===== src/rtl/count_arbiter_if.sv =====
// Request/grant bundle between requesters and the shared burst counter.
// The arbiter uses the slave view; the requester side uses the master view.
interface count_arbiter_if;
   logic [3:0] req;
   logic       step;
   logic [3:0] gnt;
   logic [1:0] grant_id;
   logic [2:0] count;
   logic       busy;
   logic       done;
   logic       abort;

   modport master (
      output req, step,
      input  gnt, grant_id, count, busy, done, abort
   );

   modport slave (
      input  req, step,
      output gnt, grant_id, count, busy, done, abort
   );
endinterface


===== src/rtl/count_arbiter.sv =====
// Round-robin arbiter for one shared 3-bit burst counter.
// A granted requester advances the counter with step until it reaches LIMIT
// (done pulse) or drops its request early (abort pulse). Every burst is
// followed by at least one IDLE cycle before the next grant is issued.
module count_arbiter #(
   parameter logic [2:0] LIMIT = 3'd5   // legal range 1..7
) (
   input  logic             clk,
   input  logic             reset_n,
   count_arbiter_if.slave   bus
);

   typedef enum logic [1:0] {
      IDLE = 2'd0,
      RUN  = 2'd1,
      DONE = 2'd2
   } state_e;

   state_e     state_q, state_d;
   logic [1:0] id_q, id_d;          // requester holding the current grant
   logic [1:0] last_id_q, last_id_d; // last requester served, round-robin base
   logic [2:0] count_q, count_d;
   logic       abort_q, abort_d;

   logic       pick_valid;
   logic [1:0] pick_id;

   // Round-robin search: first set req bit starting at last_id+1, wrapping mod 4
   always_comb begin
      // NOTE: every variable gets a default before any branch, so no path leaves it unassigned and no latch is inferred.
      pick_valid = 1'b0;
      pick_id    = 2'd0;
      for (int i = 1; i <= 4; i++) begin
         if (!pick_valid && bus.req[last_id_q + 2'(i)]) begin
            pick_valid = 1'b1;
            pick_id    = last_id_q + 2'(i);
         end
      end
   end

   // Next-state and counter logic; abort takes precedence over step in RUN
   always_comb begin
      state_d   = state_q;
      id_d      = id_q;
      last_id_d = last_id_q;
      count_d   = count_q;
      abort_d   = 1'b0;

      unique case (state_q)
         IDLE: begin
            count_d = 3'd0;
            if (pick_valid) begin
               state_d = RUN;
               id_d    = pick_id;
            end
         end

         RUN: begin
            if (!bus.req[id_q]) begin
               state_d   = IDLE;
               abort_d   = 1'b1;
               last_id_d = id_q;
               count_d   = 3'd0;
            end else if (bus.step) begin
               if (count_q == LIMIT - 3'd1) begin
                  count_d = LIMIT;
                  state_d = DONE;
               end else begin
                  count_d = count_q + 3'd1;
               end
            end
         end

         DONE: begin
            // Request level is irrelevant here: the burst already completed.
            state_d   = IDLE;
            last_id_d = id_q;
            count_d   = 3'd0;
         end

         default: begin
            state_d = IDLE;
            count_d = 3'd0;
         end
      endcase
   end

   // State register; reset leaves requester 0 first in line
   always_ff @(posedge clk or negedge reset_n) begin
      if (!reset_n) begin
         state_q   <= IDLE;
         id_q      <= 2'd0;
         last_id_q <= 2'd3;
         count_q   <= 3'd0;
         abort_q   <= 1'b0;
      end else begin
         // NOTE: non-blocking assignments so every flop samples the pre-edge values computed above.
         state_q   <= state_d;
         id_q      <= id_d;
         last_id_q <= last_id_d;
         count_q   <= count_d;
         abort_q   <= abort_d;
      end
   end

   // Outputs decode straight from registered state, so done/abort are glitch-free pulses
   assign bus.gnt      = (state_q != IDLE) ? (4'b0001 << id_q) : 4'b0000;
   assign bus.grant_id = (state_q != IDLE) ? id_q : 2'd0;
   assign bus.count    = count_q;
   assign bus.busy     = (state_q != IDLE);
   assign bus.done     = (state_q == DONE);
   assign bus.abort    = abort_q;

endmodule


===== src/flat_wrapper.sv =====
// flat-port wrapper written by rule: the top's interface ports become plain ports
module count_arbiter_flat 
#(
   parameter logic [2:0] LIMIT = 3'd5                      
)
  (clk, reset_n, bus_req, bus_step, bus_gnt, bus_grant_id, bus_count, bus_busy, bus_done, bus_abort);
  count_arbiter_if bus_i ();
  input  logic clk;
  input  logic reset_n;
  input wire logic [$bits(bus_i.req)-1:0] bus_req;
  input wire logic [$bits(bus_i.step)-1:0] bus_step;
  output wire logic [$bits(bus_i.gnt)-1:0] bus_gnt;
  output wire logic [$bits(bus_i.grant_id)-1:0] bus_grant_id;
  output wire logic [$bits(bus_i.count)-1:0] bus_count;
  output wire logic [$bits(bus_i.busy)-1:0] bus_busy;
  output wire logic [$bits(bus_i.done)-1:0] bus_done;
  output wire logic [$bits(bus_i.abort)-1:0] bus_abort;
  assign bus_i.req = bus_req;
  assign bus_i.step = bus_step;
  assign bus_gnt = bus_i.gnt;
  assign bus_grant_id = bus_i.grant_id;
  assign bus_count = bus_i.count;
  assign bus_busy = bus_i.busy;
  assign bus_done = bus_i.done;
  assign bus_abort = bus_i.abort;
  count_arbiter #(.LIMIT(LIMIT)) u_core (.clk(clk), .reset_n(reset_n), .bus(bus_i));
endmodule

===== config.mk =====
export PLATFORM = ihp-sg13g2
export DESIGN_NAME = count_arbiter_flat
export DESIGN_NICKNAME = d
export VERILOG_FILES = /design/src/rtl/count_arbiter_if.sv /design/src/rtl/count_arbiter.sv /design/src/flat_wrapper.sv
export SDC_FILE = /design/constraint.sdc
export NUM_CORES = 1
export LEC_CHECK = 0
export CAP_MARGIN = 5
export CELL_PAD_IN_SITES_DETAIL_PLACEMENT = 1
export CELL_PAD_IN_SITES_GLOBAL_PLACEMENT = 1
export CORE_AREA = 20 20 83 86
export DETAILED_ROUTE_END_ITERATION = 10
export DIE_AREA = 0 0 103 106
export DONT_BUFFER_PORTS = 1
export PLACE_DENSITY = 0.62
export SYNTH_ARGS = -nofsm -noshare
export SYNTH_HDL_FRONTEND = slang
export SYNTH_SLANG_ARGS = --single-unit
export TNS_END_PERCENT = 100

===== constraint.sdc =====
create_clock -name clk -period 1.42 [get_ports clk]
set_input_delay 0 -clock clk [delete_from_list [all_inputs] [get_ports clk]]
set_output_delay 0 -clock clk [all_outputs]
set_load 0.005 [all_outputs]

===== ihp-sg13g2_excerpts/config.mk =====
# Excerpt of ihp-sg13g2/config.mk
# A value set with ?= is a default, which the design's own settings replace.
export DONT_USE_CELLS += \
sg13g2_lgcp_1 \
sg13g2_sighold \
sg13g2_slgcp_1 \
sg13g2_dfrbp_2
export IO_PLACER_V ?= Metal2
export IO_PLACER_H ?= Metal3
export CORE_MARGIN ?= 17.5
export PLACE_DENSITY ?= 0.65
export MIN_ROUTING_LAYER    ?= Metal2
export MAX_ROUTING_LAYER    ?= Metal5

===== ihp-sg13g2_excerpts/tech.lef =====
# Excerpt of ihp-sg13g2/lef/sg13g2_tech.lef
LAYER Metal2
  TYPE ROUTING ;
  DIRECTION VERTICAL ;
  PITCH 0.48 ;
  WIDTH 0.20 ;
END Metal2
LAYER Metal3
  TYPE ROUTING ;
  DIRECTION HORIZONTAL ;
  PITCH 0.42 ;
  WIDTH 0.20 ;
END Metal3
LAYER Metal4
  TYPE ROUTING ;
  DIRECTION VERTICAL ;
  PITCH 0.48 ;
  WIDTH 0.20 ;
END Metal4
LAYER Metal5
  TYPE ROUTING ;
  DIRECTION HORIZONTAL ;
  PITCH 0.42 ;
  WIDTH 0.20 ;
END Metal5
# Excerpt of ihp-sg13g2/lef/sg13g2_stdcell.lef
SITE CoreSite
  CLASS CORE ;
  SIZE 0.48 BY 3.78 ;
END CoreSite

===== ihp-sg13g2_excerpts/setRC.tcl =====
# Excerpt of ihp-sg13g2/setRC.tcl
# Resistance in kohm and capacitance in pF, per um of wire. Final timing uses extracted values instead.
set_layer_rc -layer Metal2 -resistance 2.53519E-03 -capacitance 1.69121E-04
set_layer_rc -layer Metal3 -resistance 1.54329E-03 -capacitance 1.82832E-04
set_layer_rc -layer Metal4 -resistance 6.31424E-04 -capacitance 1.66454E-04
set_layer_rc -layer Metal5 -resistance 6.84051E-04 -capacitance 8.57431E-05
set_wire_rc -signal -resistance 2.07259E-03 -capacitance 1.73072E-04
set_wire_rc -clock -resistance 2.48603E-03 -capacitance 1.44812E-04

===== ihp-sg13g2_excerpts/cells.lib =====
/* An excerpt, not the whole library; the values are those that the flow read. It holds, for a
   selection of cell families, the type with the most instances after synthesis of run 1. Some cells
   of the worst setup path after layout of run 1 are included. Delay tables are given for some arcs
   of that path. Of an arc's conditions, only those that set its delay on the path are kept. Further
   tables are examples, with their first few index points only. Everything else is left out. */
/* ihp-sg13g2/lib/sg13g2_stdcell_typ_1p20V_25C.lib */
library (sg13g2_stdcell_typ_1p20V_25C) {
  delay_model : table_lookup;
  capacitive_load_unit (1,pf);
  leakage_power_unit : "1pW";
  time_unit : "1ns";
  voltage_unit : "1V";
  nom_temperature : 25;
  nom_voltage : 1.2;
  operating_conditions (sg13g2_stdcell_typ_1p20V_25C) {
    process : 1;
    temperature : 25;
    voltage : 1.2;
  }
  lu_table_template (TIMING_DELAY_7x7ds1) {
    variable_1 : input_net_transition;
    variable_2 : total_output_net_capacitance;
  }
  power_lut_template (passive_POWER_7x1ds1) {
    variable_1 : input_transition_time;
  }
  cell (sg13g2_dfrbpq_1) {
    area : 48.9888;
    cell_leakage_power : 510.516;
    pin (Q) {
      direction : "output";
      function : "IQ";
      max_capacitance : 0.3;
      timing () {
        related_pin : "CLK";
        timing_sense : non_unate;
        timing_type : rising_edge;
        cell_rise (TIMING_DELAY_7x7ds1) {
          index_1 ("0.0186, 0.0966, 0.174, 0.3294, 0.6408, 1.263, 2.5074");
          index_2 ("0.001, 0.0234, 0.039, 0.0648, 0.108, 0.18, 0.3");
          values ( \
            "0.156312, 0.221556, 0.264872, 0.336742, 0.456284, 0.655461, 0.98727", \
            "0.193883, 0.259702, 0.303134, 0.374646, 0.494267, 0.693571, 1.02603", \
            "0.219552, 0.28525, 0.328671, 0.400172, 0.519756, 0.718981, 1.05283", \
            "0.258003, 0.323679, 0.367198, 0.438686, 0.558207, 0.75734, 1.0894", \
            "0.313349, 0.378983, 0.422406, 0.494019, 0.613563, 0.812697, 1.14462", \
            "0.389671, 0.455303, 0.498808, 0.570266, 0.689911, 0.889149, 1.22102", \
            "0.492522, 0.55849, 0.601935, 0.673454, 0.793027, 0.992345, 1.32417" \
          );
        }
      }
    }
    pin (CLK) {
      direction : "input";
      capacitance : 0.00276968;
      internal_power () {
        rise_power (passive_POWER_7x1ds1) {
          index_1 ("0.0186, 0.0966, 0.174");
          values ( \
            "0.0110468, 0.0106605, 0.0106869" \
          );
        }
      }
    }
    pin (D) {
      direction : "input";
      capacitance : 0.00141962;
    }
    pin (RESET_B) {
      direction : "input";
      capacitance : 0.00508666;
    }
    ff (IQ,IQN) {
      clear : "RESET_B'";
      clocked_on : "CLK";
      next_state : "D";
    }
  }
  cell (sg13g2_inv_1) {
    area : 5.4432;
    cell_leakage_power : 63.0032;
    pin (Y) {
      direction : "output";
      function : "!(A)";
      max_capacitance : 0.3;
    }
    pin (A) {
      direction : "input";
      capacitance : 0.00286745;
    }
  }
  cell (sg13g2_mux2_1) {
    area : 18.144;
    pin (X) {
      direction : "output";
      function : "(!S*A0)+(S*A1)";
      max_capacitance : 0.3;
      timing () {
        related_pin : "S";
        timing_sense : negative_unate;
        timing_type : combinational;
        when : "(A0 * !A1)";
        cell_rise (TIMING_DELAY_7x7ds1) {
          index_1 ("0.0186, 0.0966, 0.174, 0.3294, 0.6408, 1.263, 2.5074");
          index_2 ("0.001, 0.0234, 0.039, 0.0648, 0.108, 0.18, 0.3");
          values ( \
            "0.115562, 0.184804, 0.228487, 0.300162, 0.420002, 0.619189, 0.950864", \
            "0.148863, 0.218209, 0.261906, 0.333675, 0.453421, 0.652689, 0.984593", \
            "0.169573, 0.238893, 0.282511, 0.354227, 0.473924, 0.673092, 1.00505", \
            "0.198968, 0.268352, 0.312032, 0.383808, 0.503451, 0.702602, 1.03451", \
            "0.239616, 0.309238, 0.352924, 0.424786, 0.544443, 0.743686, 1.07545", \
            "0.291374, 0.361519, 0.405289, 0.477068, 0.596893, 0.796155, 1.12786", \
            "0.354329, 0.426147, 0.46997, 0.541779, 0.661602, 0.861093, 1.19323" \
          );
        }
      }
    }
    pin (A0) {
      direction : "input";
      capacitance : 0.00278055;
    }
    pin (A1) {
      direction : "input";
      capacitance : 0.00288461;
    }
    pin (S) {
      direction : "input";
      capacitance : 0.00505031;
    }
  }
  cell (sg13g2_nor2_1) {
    area : 7.2576;
    cell_leakage_power : 82.9235;
    pin (Y) {
      direction : "output";
      function : "!(A+B)";
      max_capacitance : 0.3;
    }
    pin (A) {
      direction : "input";
      capacitance : 0.00304068;
    }
    pin (B) {
      direction : "input";
      capacitance : 0.00291906;
    }
  }
  cell (sg13g2_nor2_2) {
    area : 10.8864;
    pin (Y) {
      direction : "output";
      function : "!(A+B)";
      max_capacitance : 0.3;
      timing () {
        related_pin : "B";
        timing_sense : negative_unate;
        timing_type : combinational;
        cell_rise (TIMING_DELAY_7x7ds1) {
          index_1 ("0.0186, 0.0966, 0.174, 0.3294, 0.6408, 1.263, 2.5074");
          index_2 ("0.001, 0.0234, 0.039, 0.0648, 0.108, 0.18, 0.3");
          values ( \
            "0.0310609, 0.0993172, 0.144975, 0.219761, 0.344584, 0.552478, 0.899323", \
            "0.0515849, 0.133242, 0.179925, 0.255235, 0.380412, 0.588677, 0.935714", \
            "0.062146, 0.161613, 0.212425, 0.289809, 0.415365, 0.623506, 0.970105", \
            "0.0767924, 0.204997, 0.266687, 0.354271, 0.486423, 0.696637, 1.04305", \
            "0.0960221, 0.26652, 0.346924, 0.456857, 0.612191, 0.839146, 1.19266", \
            "0.121341, 0.34647, 0.454533, 0.599503, 0.797765, 1.07213, 1.46405", \
            "0.153764, 0.45101, 0.594452, 0.790402, 1.05603, 1.41106, 1.90204" \
          );
        }
      }
    }
    pin (A) {
      direction : "input";
      capacitance : 0.00580332;
    }
    pin (B) {
      direction : "input";
      capacitance : 0.00560432;
    }
  }
}

* Word level (Yosys, flattened, before mapping)
Cells that the tools add are included.
Operators by class: mux-type cells 33, eq/ne operators 7, reductions and logical operators 12, shifts and indexed selects 1, order comparisons 5, $add $sub $neg 4
Operators by type and width (count):
- $mux 2 | 10
- $lt 2x3->1 const B | 5
- $mux 3 | 4
- $mux 1 | 11
- $bmux 1 s2 | 5
- $pmux 2 s2 | 2
- $ne 3x3->1 const B | 2
- $add 2x2->2 const B | 2
- $mux 4 | 1
- $reduce_and 2->1 | 2
- $reduce_bool 2->1 | 2
- $shl 1x2->4 const A | 1
- $add 3x1->3 const B | 1
- $eq 3x3->1 const B | 1
- $logic_and 1x1->1 | 3
- $logic_not 1->1 | 3
- $reduce_and 3->1 | 1
- $add 2x1->2 const B | 1
- $eq 2x1->1 const B | 1
- $eq 2x2->1 const B | 1
- $logic_not 2->1 | 1
- $ne 2x1->1 const B | 1
- $ne 2x2->1 const B | 1
Storage, ports and cells: flip-flop bits (word level) 10, input bits 7

* Longest topological paths before layout
Gate-level depths: netlist of run 1.
depth after elaboration 15, depth in mapped cells 4, mapped depth without buffers 4

* Worst setup path before layout of run 1
Ideal clock, no wire load.
path type register to register, from register u_core.id_q[1], to register u_core.last_id_q[0], slack 0.612 ns, data arrival time 0.689 ns, cell stages (with the launch flop) 5, period minus slack after synthesis 0.808 ns, cells stage by stage dfrbpq_1 > mux4_1 > nor2_2 > nor2_1 > mux2_1
On the way: longest elaborated chain between the ends 4
RTL lines:
- start, declared | line count_arbiter.sv:20 | logic [1:0] id_q, id_d;
- start signal, assigned | line count_arbiter.sv:99 | id_q <= id_d;
- $bmux 1 s2 | line count_arbiter.sv:59 | if (!bus.req[id_q]) begin
- $mux 1 (not written as such) | line count_arbiter.sv:59
- $ne 2x2->1 (no source line)
- $reduce_and 2->1 (no source line)
- end signal, assigned | line count_arbiter.sv:100 | last_id_q <= last_id_d;
- end, declared | line count_arbiter.sv:21 | logic [1:0] last_id_q, last_id_d;
Every way passes these cells. The select of a mux whose other input is x is not followed. A chain may end at the register's enable or synchronous reset.

* Worst setup path after layout of run 1
Same ends and word-level chain as after synthesis.

* Use of the excerpt's cells after synthesis of run 1
Cells by type:
- dfrbpq_1 | count 10, area of all instances 489.9 µm²
- nor2_1 | count 8, area of all instances 58.1 µm²
- inv_1 | count 8, area of all instances 43.5 µm²
- mux2_1 | count 2, area of all instances 36.3 µm²
- nor2_2 | count 2, area of all instances 21.8 µm²
- types not in the excerpt (15) | count 38, area of all instances 391.9 µm²
- all cells | count 68, area of all instances 1041.4 µm²

* Cell delays on the worst setup path of the routed design of run 1
With extracted wires. A load is pins plus wire; the timer also models wire resistance, so a delay can differ from the table's value at that load.
Start of the path: path type register to register, launch clock arrival 0.1625 ns
Arcs:
- dfrbpq_1 | timing arc CLK->Q, edges rise->rise, wire delay to the input 0.0000 ns, slew at the input 0.0650 ns, output load 0.0308 pF, cell delay 0.2645 ns
- mux4_1 | timing arc S0->X, edges rise->fall, wire delay to the input 0.0002 ns, slew at the input 0.1302 ns, output load 0.0106 pF, cell delay 0.2800 ns
- nor2_2 | timing arc B->Y, edges fall->rise, wire delay to the input 0.0001 ns, slew at the input 0.0610 ns, output load 0.0054 pF, cell delay 0.0571 ns
- nor2_1 | timing arc B->Y, edges rise->fall, wire delay to the input 0.0000 ns, slew at the input 0.0468 ns, output load 0.0056 pF, cell delay 0.0420 ns
- mux2_1 | timing arc S->X, edges fall->rise, wire delay to the input 0.0000 ns, slew at the input 0.0597 ns, output load 0.0025 pF, cell delay 0.1378 ns
At the end point: data arrival time 0.9443 ns, data required time 1.4720 ns, slack 0.5277 ns

==> results of run 1 <==
cell type report:
class / count / area [um^2] / share of cell area (%)
Multi-Input combinational cell: 50 / 508 / 45.5
Sequential cell: 10 / 490 / 43.9
Timing Repair Buffer: 4 / 47.2 / 4.23
Inverter: 8 / 43.5 / 3.90
Clock buffer: 3 / 27.2 / 2.44
routing by layer:
layer	share of wire, %	up-vias
Metal5	0	-
Metal1	-	257
Metal3	43	2
Metal4	0.60	0
Metal2	57	227
sequential cells by signal, summed over array words and instances, names as in the netlist:
register,cells
u_core.state_q,2
u_core.bus.count,3
u_core.id_q,2
u_core.last_id_q,2
u_core.bus.abort,1
power by group through the flow:
stage	registers, mW	logic, mW	clock network (mW)
6_report	0.595	0.312	0.104
5_1_grt	0.611	0.361	0.118
4_1_cts	0.598	0.322	0.108
3_5_place_dp	0.606	0.310	0
3_3_place_gp	0.603	0.311	0
2_1_floorplan	0.578	0.247	0
logic make-up (layout without fill, tap and decap cells):
kind of cell / Yosys count / after routing
compound gates: 12 / 12
xor+xnor: 2 / 2
buf+inv: 8 / 15
flops: 10 / 10
mux: 3 / 3
simple gates: 33 / 33
worst paths after layout:
path	start	endpoint	slack, ns
max	u_core.id_q[1]$_DFFE_PN0P_	u_core.last_id_q[0]$_DFFE_PN1P_	0.53
min	bus_req[1]	u_core.id_q[1]$_DFFE_PN0P_	0.01
max reg2reg	u_core.id_q[1]$_DFFE_PN0P_	u_core.last_id_q[0]$_DFFE_PN1P_	0.53
min reg2reg	u_core.state_q[0]$_DFFE_PN0P_	u_core.bus.abort$_DFF_PN0_	0.36
max in group asynchronous	reset_n	u_core.last_id_q[1]$_DFFE_PN1P_	0.77
min in group asynchronous	reset_n	u_core.state_q[1]$_DFFE_PN0P_	0.34
repair_timing:
action	in CTS	in global routing
setup endpoints to repair	0	0
hold endpoints to repair	12	0
hold buffers	2	0
cells in the mapped netlist, drive strengths merged:
master and count:
xor2 1, nor2 10, inv 8, dfrbpq 10, o21ai 7, a221oi 2
nor2b 4, nand3 3, a21oi 2, nor3 5, mux2 2, nand4 1
or2 1, mux4 1, a22oi 1, nand2 5, xnor2 1, nor4 1
nand2b 3
metrics by stage:
step	instance area (um^2)	total power [mW]	setup WS (ns)	hold WS [ns]
2_1_floorplan	1040	0.825	0.612	0.0970
3_3_place_gp	1050	0.914	0.585	0.103
3_5_place_dp	1050	0.916	0.548	0.102
4_1_cts	1110	1.03	0.525	0.00794
5_1_grt	1120	1.09	0.460	0.0112
6_report	1120	1.01	0.528	0.0125
worst max-delay path, stage by stage (launching register included):
cell	delay [ns]
dfrbpq_1	0.26
mux4_1	0.28
nor2_2	0.06
nor2_1	0.04
mux2_1	0.14
==> impl_results.md, run 1 <==
* Setup-failing EPs final at 0
* Skew-Pair Late Insertion Delay at 0.16 ns
* CTS max path bufs at 2
* IO Pins at 19
* Commonest non-fill, non-tap cell in the layout: dfrbpq_1
* Routed WL at 2150 um
* CTS tree: done
* Multiplexer share of the synthesized area at 7.14%
* Starting density of the core at 27.6%
* Metal2 WL at 1220 um
* Via density at 6.48
* Synth top area share at 47.0%
* Initial antenna violation count at 0
* Total GRT Usage at 3.01%
* Setup TNS at 0 ns
* First-pass GRT wire length at 3510 um
* Clock sinks at 10
* CTS resizes at 0
* FF+latch count, synth at 10
* Outcome: completed
* RSZ-0062 raised after global routing: no
* Die area at 10900 um^2
* Synth Instances at 68
* GR peak layer: Metal2
* Grt ovf at 0
* CTS clk-pin slew, worst paths at 0.06 ns
* Largest net degree at the start of global routing at 11
* DIE HEIGHT at 106 um
* Ys Warns at 1
* Crit Path Max Fanout at 5
* Top area cells in the synthesized netlist: dfrbpq_1 (47%), o21ai_1 (6.1%), nor2_1 (5.6%)
* Row Count at 16
* Die Width at 103 um
* Metal4 usage at 0%
* Xor and xnor area share after synthesis at 2.79%
* P&R area growth vs syn at 7.14%
* Fin cells at 75
* Post-CTS setup buffers at 0
* Vias in the first global route at 517
* Inst Count DP at 69
* Critical path launch point type: flip-flop
* WL/cell at 28.7 um
* Seq/Total Area, Yosys at 47.0%
* Antenna-violating nets left at 0
* Clock Skews at 0.00473 ns
* GPL Wtd Cong at 0.533
* Max IR drop VDD at 2690 uV
* Slew @ Worst Pin at 0.233 ns
* Comb pwr share at 30.9%
* Cell depth of the worst flop-to-flop path at 4
* DP HPWL at 1710 um
* Max_slew headroom at 90.7%
* Sw Share at 30.5%
* Max-fanout violation count at 0
* Power per cell area at 906 nW/um^2
* Crit. End Element: flip-flop
* Syn nets at 75
* Distinct cell type count after synthesis at 20
* Post-synth top area cell: dfrbpq_1
* Leak at 159 nW
* Metal3 routed WL at 917 um
* Maxcap violations at 0
* Post-layout util at 29.6%
* DR iter-0 viols at 60
* Syn_area_per_cell at 15.3 um^2
* Synth Cell Area at 1040 um^2
* Via Count at 486
* Fmax at 1.12 GHz
* Post-layout nets at 84
* Seq pwr share at 58.8%
* First-pass DRT Iterations at 2
* N_taps at 0
* Number of diodes at 0
* Fillers at 296
* H-tree depth at 1
* Final cycle utilization of the critical path at 62.8%
* Core Area at 3770 um^2
* Internal power at 0.702 mW
* Hold depth at 3
* Max Slew Vio Count at 0
* Fin crit period at 0.892 ns
* Metal2 Use GR at 8.60%
* Simple-gate share of the synthesized area at 27.2%
* Main combinational cell family by area after synthesis: simple AND/OR/NAND/NOR gates
* Hold Vio Cnt, Final at 0
* Clock power share at 10.3%
* Metal3 Use GR at 4.11%
* Most frequent cells in the layout: dfrbpq_1 (10), inv_1 (8), nor2_1 (8)
* DRC violations left at 0
* CTS root buffer: buf_2
* Hold Crit Class: in2reg
* Compound-gate portion of the synthesized area at 11.7%
* Crit path required time at 1.47 ns
* Fraction of layout cells with a size suffix above 1 at 6.67%
* WS Path Type: reg2reg
* I/O Buffers at 0
* WP data arrival at 0.94 ns
* NetSw at 0.309 mW
* DR WL Metal4 at 13 um
* Total CTS buffers at 3
Power figures use the tool's default switching activity.
==> run 2, diff against run 1 <==
==> constraint.sdc (replaced) <==
create_clock -name clk -period 0.9 [get_ports clk]
set_input_delay 0 -clock clk [delete_from_list [all_inputs] [get_ports clk]]
set_output_delay 0 -clock clk [all_outputs]
set_load 0.005 [all_outputs]
==> run 2 against run 1 <==
Effect of this change:
- first-iteration DRC count down 38%
- worst hold slack worse by 0.012 ns
- via count is 5.6% higher
- register-to-register slack worse by 0.44 ns
- critical path type unchanged
- largest cell class unchanged
- largest power group unchanged
==> impl_results.md, run 2 (synthesized netlist as in run 1, its figures left out) <==
* Slowest CP cell: mux4_1
* Core Area at 3770 um^2 (unchanged)
* CTS root buffer: buf_2
* Starting density of the core at 27.6% (unchanged)
* Hold Vio Cnt, Final at 0 (unchanged)
* Outcome: completed
* I/O Buffers at 0 (unchanged)
* Fraction of layout cells with a size suffix above 1 at 6.41% (-0.26 points)
* Final cycle utilization of the critical path at 90.7% (+28 points)
* WS Path Type: reg2reg
* DR WL Metal4 at 45 um (+250%)
* Vias in the first global route at 552 (+6.8%)
* Max IR drop VDD at 4650 uV (+73%)
* Max_slew headroom at 91.0% (+0.27 points)
* Setup-failing EPs final at 0 (unchanged)
* CTS tree: done
* DP HPWL at 1730 um (+0.81%)
* Die area at 10900 um^2 (unchanged)
* Clock sinks at 10 (unchanged)
* WP data arrival at 0.87 ns (-0.07 ns)
* RSZ-0062 raised after global routing: no
* Most frequent cells in the layout: dfrbpq_1 (10), inv_1 (8), nor2_1 (8)
* Skew-Pair Late Insertion Delay at 0.16 ns (about the same)
* Clock Skews at 0.00193 ns (-0.00280 ns)
* Maxcap violations at 0 (unchanged)
* First-pass GRT wire length at 3700 um (+5.3%)
* CTS max path bufs at 2 (unchanged)
* Row Count at 16 (unchanged)
* Critical path's top delay family: multiplexers
* Critical path's largest stage delay at 0.26 ns (-0.02 ns)
* Leak at 159 nW (+0.21%)
* CTS clk-pin slew, worst paths at 0.06 ns (about the same)
* P&R area growth vs syn at 9.23%
* H-tree depth at 1 (unchanged)
* Largest net degree at the start of global routing at 11 (unchanged)
* Grt ovf at 0 (unchanged)
* First-pass DRT Iterations at 4 (+2)
* Setup TNS at 0 ns (unchanged)
* Crit. End Element: flip-flop
* Die Width at 103 um (unchanged)
* DR iter-0 viols at 37 (-38%)
* Hold slack final at 0.000326 ns (-0.0122 ns)
* GPL Wtd Cong at 0.524 (-1.8%)
* DIE HEIGHT at 106 um (unchanged)
* N_taps at 0 (unchanged)
* Critical path launch point type: flip-flop
* Metal2 WL at 1250 um (+2.3%)
* Power per cell area at 1420 nW/um^2 (+57%)
* Crit path cell chain: mux4_1, nor2_2, nor2_1, mux2_1
* Antenna-violating nets left at 0 (unchanged)
* Fmax at 1.23 GHz (+9.3%)
* Fin crit period at 0.816 ns (-0.0762 ns)
* Routed WL at 2290 um (+6.6%)
* Hold Crit Class: in2reg
* Via density at 6.58 (+1.5%)
* Metal3 routed WL at 998 um (+8.8%)
* Via Count at 513 (+5.6%)
* Commonest non-fill, non-tap cell in the layout: dfrbpq_1
* Post-layout nets at 87 (+3.6%)
* Post-layout util at 30.1% (+0.58 points)
* WL/cell at 29.4 um (+2.5%)
* Max Slew Vio Count at 0 (unchanged)
* Total GRT Usage at 3.17% (+0.16 points)
* Crit Path Max Fanout at 2 (-3)
* Number of diodes at 0 (unchanged)
* Initial antenna violation count at 0 (unchanged)
* Design Area, Final at 1140 um^2 (+2.0%)
* Buf+Inv Stages, Crit Path at 0 (unchanged)
* Area post-placement at 1070 um^2 (+2.1%)
* Max FFs per register at 3 (unchanged)
* Slew @ Worst Pin at 0.227 ns (-0.00675 ns)
* DRC violations left at 0 (unchanged)
* Total CTS buffers at 3 (unchanged)
* Crit path required time at 0.95 ns (-0.52 ns)
* IO Pins at 19 (unchanged)
* Max-fanout violation count at 0 (unchanged)
run 2: worst paths after layout:
check	from	end	slack, ns	cells after the start
worst min-delay path	bus_req[1]	u_core.last_id_q[1]$_DFFE_PN1P_	0.0003	3
worst min register to register	u_core.state_q[0]$_DFFE_PN0P_	u_core.bus.abort$_DFF_PN0_	0.37	2
worst max register to register	u_core.id_q[1]$_DFFE_PN0P_	u_core.last_id_q[0]$_DFFE_PN1P_	0.08	4
max in group asynchronous	reset_n	u_core.id_q[1]$_DFFE_PN0P_	0.25	2
min in group asynchronous	reset_n	u_core.state_q[1]$_DFFE_PN0P_	0.35	1
worst max-delay path	u_core.id_q[1]$_DFFE_PN0P_	u_core.last_id_q[0]$_DFFE_PN1P_	0.08	4
run 2: tightest hold or removal path: stages:
cell and delay, ns:
nand2_1 0.04, nand3_1 0.04, a22oi_1 0.05
run 2: repair_timing:
action	4_1_cts	5_1_grt
hold buffers	2	0
endpoints found under the hold margin	12	0
setup buffers	0	0
resized for setup	0	0
run 2: layout make-up:
class | count | area [um^2]
fill | 289 | 2640
multi-input combinational | 50 | 508
sequential | 10 | 490
timing repair buffer | 7 | 68.9
inverter | 8 | 43.5
clock buffer | 3 | 27.2
run 2: metal layers:
layer | part of all wire (%) | vias to the layer above | track usage, %
Metal1 | - | 263 | -
Metal2 | 54 | 245 | 8.97
Metal3 | 44 | 5 | 4.41
Metal4 | 2.0 | 0 | 0
Metal5 | 0 | - | 0
run 2: power by group:
group / total [mW] / internal (mW) / switching, mW
clock: 0.163 / 0.0665 / 0.0959
combinational: 0.529 / 0.241 / 0.288
sequential: 0.924 / 0.813 / 0.111
run 2: per-stage QoR:
stage                     power (mW)  cells  setup WS [ns]
after floorplan                 1.30     68         0.0925
after global routing            1.74     78         0.0410
after detailed placement        1.46     72          0.102
final                           1.62     78         0.0839
after global placement          1.44     72          0.123
after CTS                       1.63     77         0.0797
==> run 3, diff against run 2 <==
--- a/config.mk
+++ b/config.mk
@@ -6,13 +6,11 @@
 export NUM_CORES = 1
 export LEC_CHECK = 0
 export CAP_MARGIN = 5
-export CELL_PAD_IN_SITES_DETAIL_PLACEMENT = 1
-export CELL_PAD_IN_SITES_GLOBAL_PLACEMENT = 1
 export CORE_AREA = 20 20 83 86
 export DETAILED_ROUTE_END_ITERATION = 10
 export DIE_AREA = 0 0 103 106
 export DONT_BUFFER_PORTS = 1
-export PLACE_DENSITY = 0.62
+export PLACE_DENSITY = 0.53
 export SYNTH_ARGS = -nofsm -noshare
 export SYNTH_HDL_FRONTEND = slang
 export SYNTH_SLANG_ARGS = --single-unit
==> run 3 against run 2 <==
Effect of this change:
- final cell count grew 2.6%
- design area grew 2.9%
- global-route usage shrank 0.52 points
- sequential share of layout area shrank 1.2 points
- critical path type unchanged
- critical endpoint unchanged
==> impl_results.md, run 3 (synthesized netlist as in run 1, its figures left out) <==
* Final cycle utilization of the critical path at 89.7% (-0.98 points)
* H-tree depth at 1 (unchanged)
* Maxcap violations at 0 (unchanged)
* Area of the multi-input gates at 508 um^2 (unchanged)
* Max FFs per register at 3 (unchanged)
* First-pass GRT wire length at 3100 um (-16%)
* Leak at 166 nW (+4.0%)
* Hold Crit Class: in2reg
* Setup-failing EPs final at 0 (unchanged)
* Reg area at 490 um^2 (unchanged)
* Total GRT Usage at 2.65% (-0.52 points)
* Setup TNS at 0 ns (unchanged)
* Commonest non-fill, non-tap cell in the layout: dfrbpq_1
* Vias in the first global route at 456 (-17%)
* Core Area at 3770 um^2 (unchanged)
* Internal power at 1.13 mW (+0.43%)
* Starting density of the core at 27.6% (unchanged)
* RSZ-0062 raised after global routing: no
* Comb pwr share at 32.8% (about the same)
* Metal2 WL at 1330 um (+6.3%)
* CTS root buffer: buf_2
* Via density at 6.28 (-4.6%)
* Post-layout nets at 89 (+2.3%)
* Fin crit period at 0.807 ns (-0.00879 ns)
* DRC violations left at 0 (unchanged)
* Fraction of layout cells with a size suffix above 1 at 6.25% (-0.16 points)
* Largest net degree at the start of global routing at 11 (unchanged)
* WP data arrival at 0.86 ns (about the same)
* Initial antenna violation count at 0 (unchanged)
* Total CTS buffers at 3 (unchanged)
* N_taps at 0 (unchanged)
* Outcome: completed
* Critical path launch point type: flip-flop
* Post-CTS setup buffers at 0 (unchanged)
* CTS tree: done
* DR WL Metal4 at 32 um (-29%)
* Via Count at 502 (-2.1%)
* Metal3 routed WL at 645 um (-35%)
* Fillers at 258 (-11%)
* Crit path required time at 0.95 ns (about the same)
* Area post-placement at 1070 um^2 (unchanged)
* Grt ovf at 0 (unchanged)
* GPL Wtd Cong at 0.468 (-11%)
* Routed WL at 2000 um (-13%)
* Row Count at 16 (unchanged)
* Sw Share at 29.7% (-0.96 points)
* Max Slew Vio Count at 0 (unchanged)
* NetSw at 0.475 mW (-4.0%)
* DIE HEIGHT at 106 um (unchanged)
* Power per cell area at 1370 nW/um^2 (-3.7%)
* Die area at 10900 um^2 (unchanged)
* I/O Buffers at 0 (unchanged)
* Skew-Pair Late Insertion Delay at 0.16 ns (about the same)
* DR iter-0 viols at 20 (-46%)
* WL/cell at 25.1 um (-15%)
* Die Width at 103 um (unchanged)
* Clock power share at 10.0% (about the same)
* Max IR drop VDD at 7420 uV (+59%)
* Hold Vio Cnt, Final at 0 (unchanged)
* Crit Path Max Fanout at 2 (unchanged)
* First-pass DRT Iterations at 4 (unchanged)
* Antenna-violating nets left at 0 (unchanged)
* Max-fanout violation count at 0 (unchanged)
* Clock sinks at 10 (unchanged)
* IO Pins at 19 (unchanged)
* Seq pwr share at 57.2% (about the same)
* Crit. End Element: flip-flop
* Max_slew headroom at 90.7% (-0.28 points)
* P&R area growth vs syn at 12.4%
* FF-to-FF setup slack at 0.09 ns (about the same)
* Fmax at 1.24 GHz (+1.1%)
* Most frequent cells in the layout: dfrbpq_1 (10), inv_1 (8), nor2_1 (8)
* CTS clk-pin slew, worst paths at 0.06 ns (about the same)
* Design Area, Final at 1170 um^2 (+2.9%)
* Clock Skews at 0.00128 ns (-0.000657 ns)
* WS Path Type: reg2reg
* Number of diodes at 0 (unchanged)
* CTS max path bufs at 2 (unchanged)
* DP HPWL at 1560 um (-9.5%)
* Slew @ Worst Pin at 0.234 ns (+0.00698 ns)
[run 3: through the flow]
stage	std cells	total power [mW]	hold slack, ns	setup slack [ns]	util [%]
after global placement	72	1.44	0.102	0.118	28.4
after global routing	80	1.72	0.00884	0.0269	31.0
final	80	1.60	0.00669	0.0927	31.0
after CTS	77	1.61	0.00166	0.0886	30.0
after detailed placement	72	1.45	0.103	0.110	28.4
after floorplan	68	1.30	0.0970	0.0925	-
[run 3: path summary, 6_finish.rpt]
| check | startpoint | to | cells after the start |
|---|---|---|---|
| setup / recovery | u_core.id_q[1]$_DFFE_PN0P_ | u_core.last_id_q[0]$_DFFE_PN1P_ | 4 |
| max in group asynchronous | reset_n | u_core.bus.count[1]$_DFFE_PN0P_ | 2 |
| hold / removal | bus_step | u_core.bus.count[1]$_DFFE_PN0P_ | 3 |
| hold reg to reg | u_core.state_q[0]$_DFFE_PN0P_ | u_core.bus.abort$_DFF_PN0_ | 2 |
| min in group asynchronous | reset_n | u_core.state_q[0]$_DFFE_PN0P_ | 1 |
| setup reg to reg | u_core.id_q[1]$_DFFE_PN0P_ | u_core.last_id_q[0]$_DFFE_PN1P_ | 4 |
[run 3: repair_timing]
| item | 4_1_cts | 5_1_grt |
|---|---|---|
| hold buffers | 2 | 2 |
| hold endpoints to repair | 12 | 1 |
| resized for setup | 0 | 0 |
[run 3: metal layers]
layer	vias to the layer above	global-route usage, %	part of all wire (%)
Metal5	-	0	0
Metal2	226	8.51	66
Metal4	0	0	1.6
Metal3	8	2.96	32
Metal1	268	-	-
[run 3: critical path, cell delays in order (launching register included)]
cell	delay, ns
dfrbpq_1	0.21
mux4_1	0.25
nor2_2	0.06
nor2_1	0.04
mux2_1	0.13
[run 3: area by class of cell]
cell class / count / share of cell area, %
multi-input cells: 50 / 43.4
flip-flops and latches: 10 / 41.9
repair buffers: 9 / 8.68
inverters: 8 / 3.72
clock buffers: 3 / 2.33
[run 3: power groups by stage]
stage / Sequential, mW / Clock [mW] / Combinational [mW]
finish: 0.915 / 0.160 / 0.525
global route: 0.938 / 0.176 / 0.605
CTS: 0.918 / 0.160 / 0.531
detailed placement: 0.931 / 0 / 0.516
global placement: 0.929 / 0 / 0.516
floorplan: 0.912 / 0 / 0.390
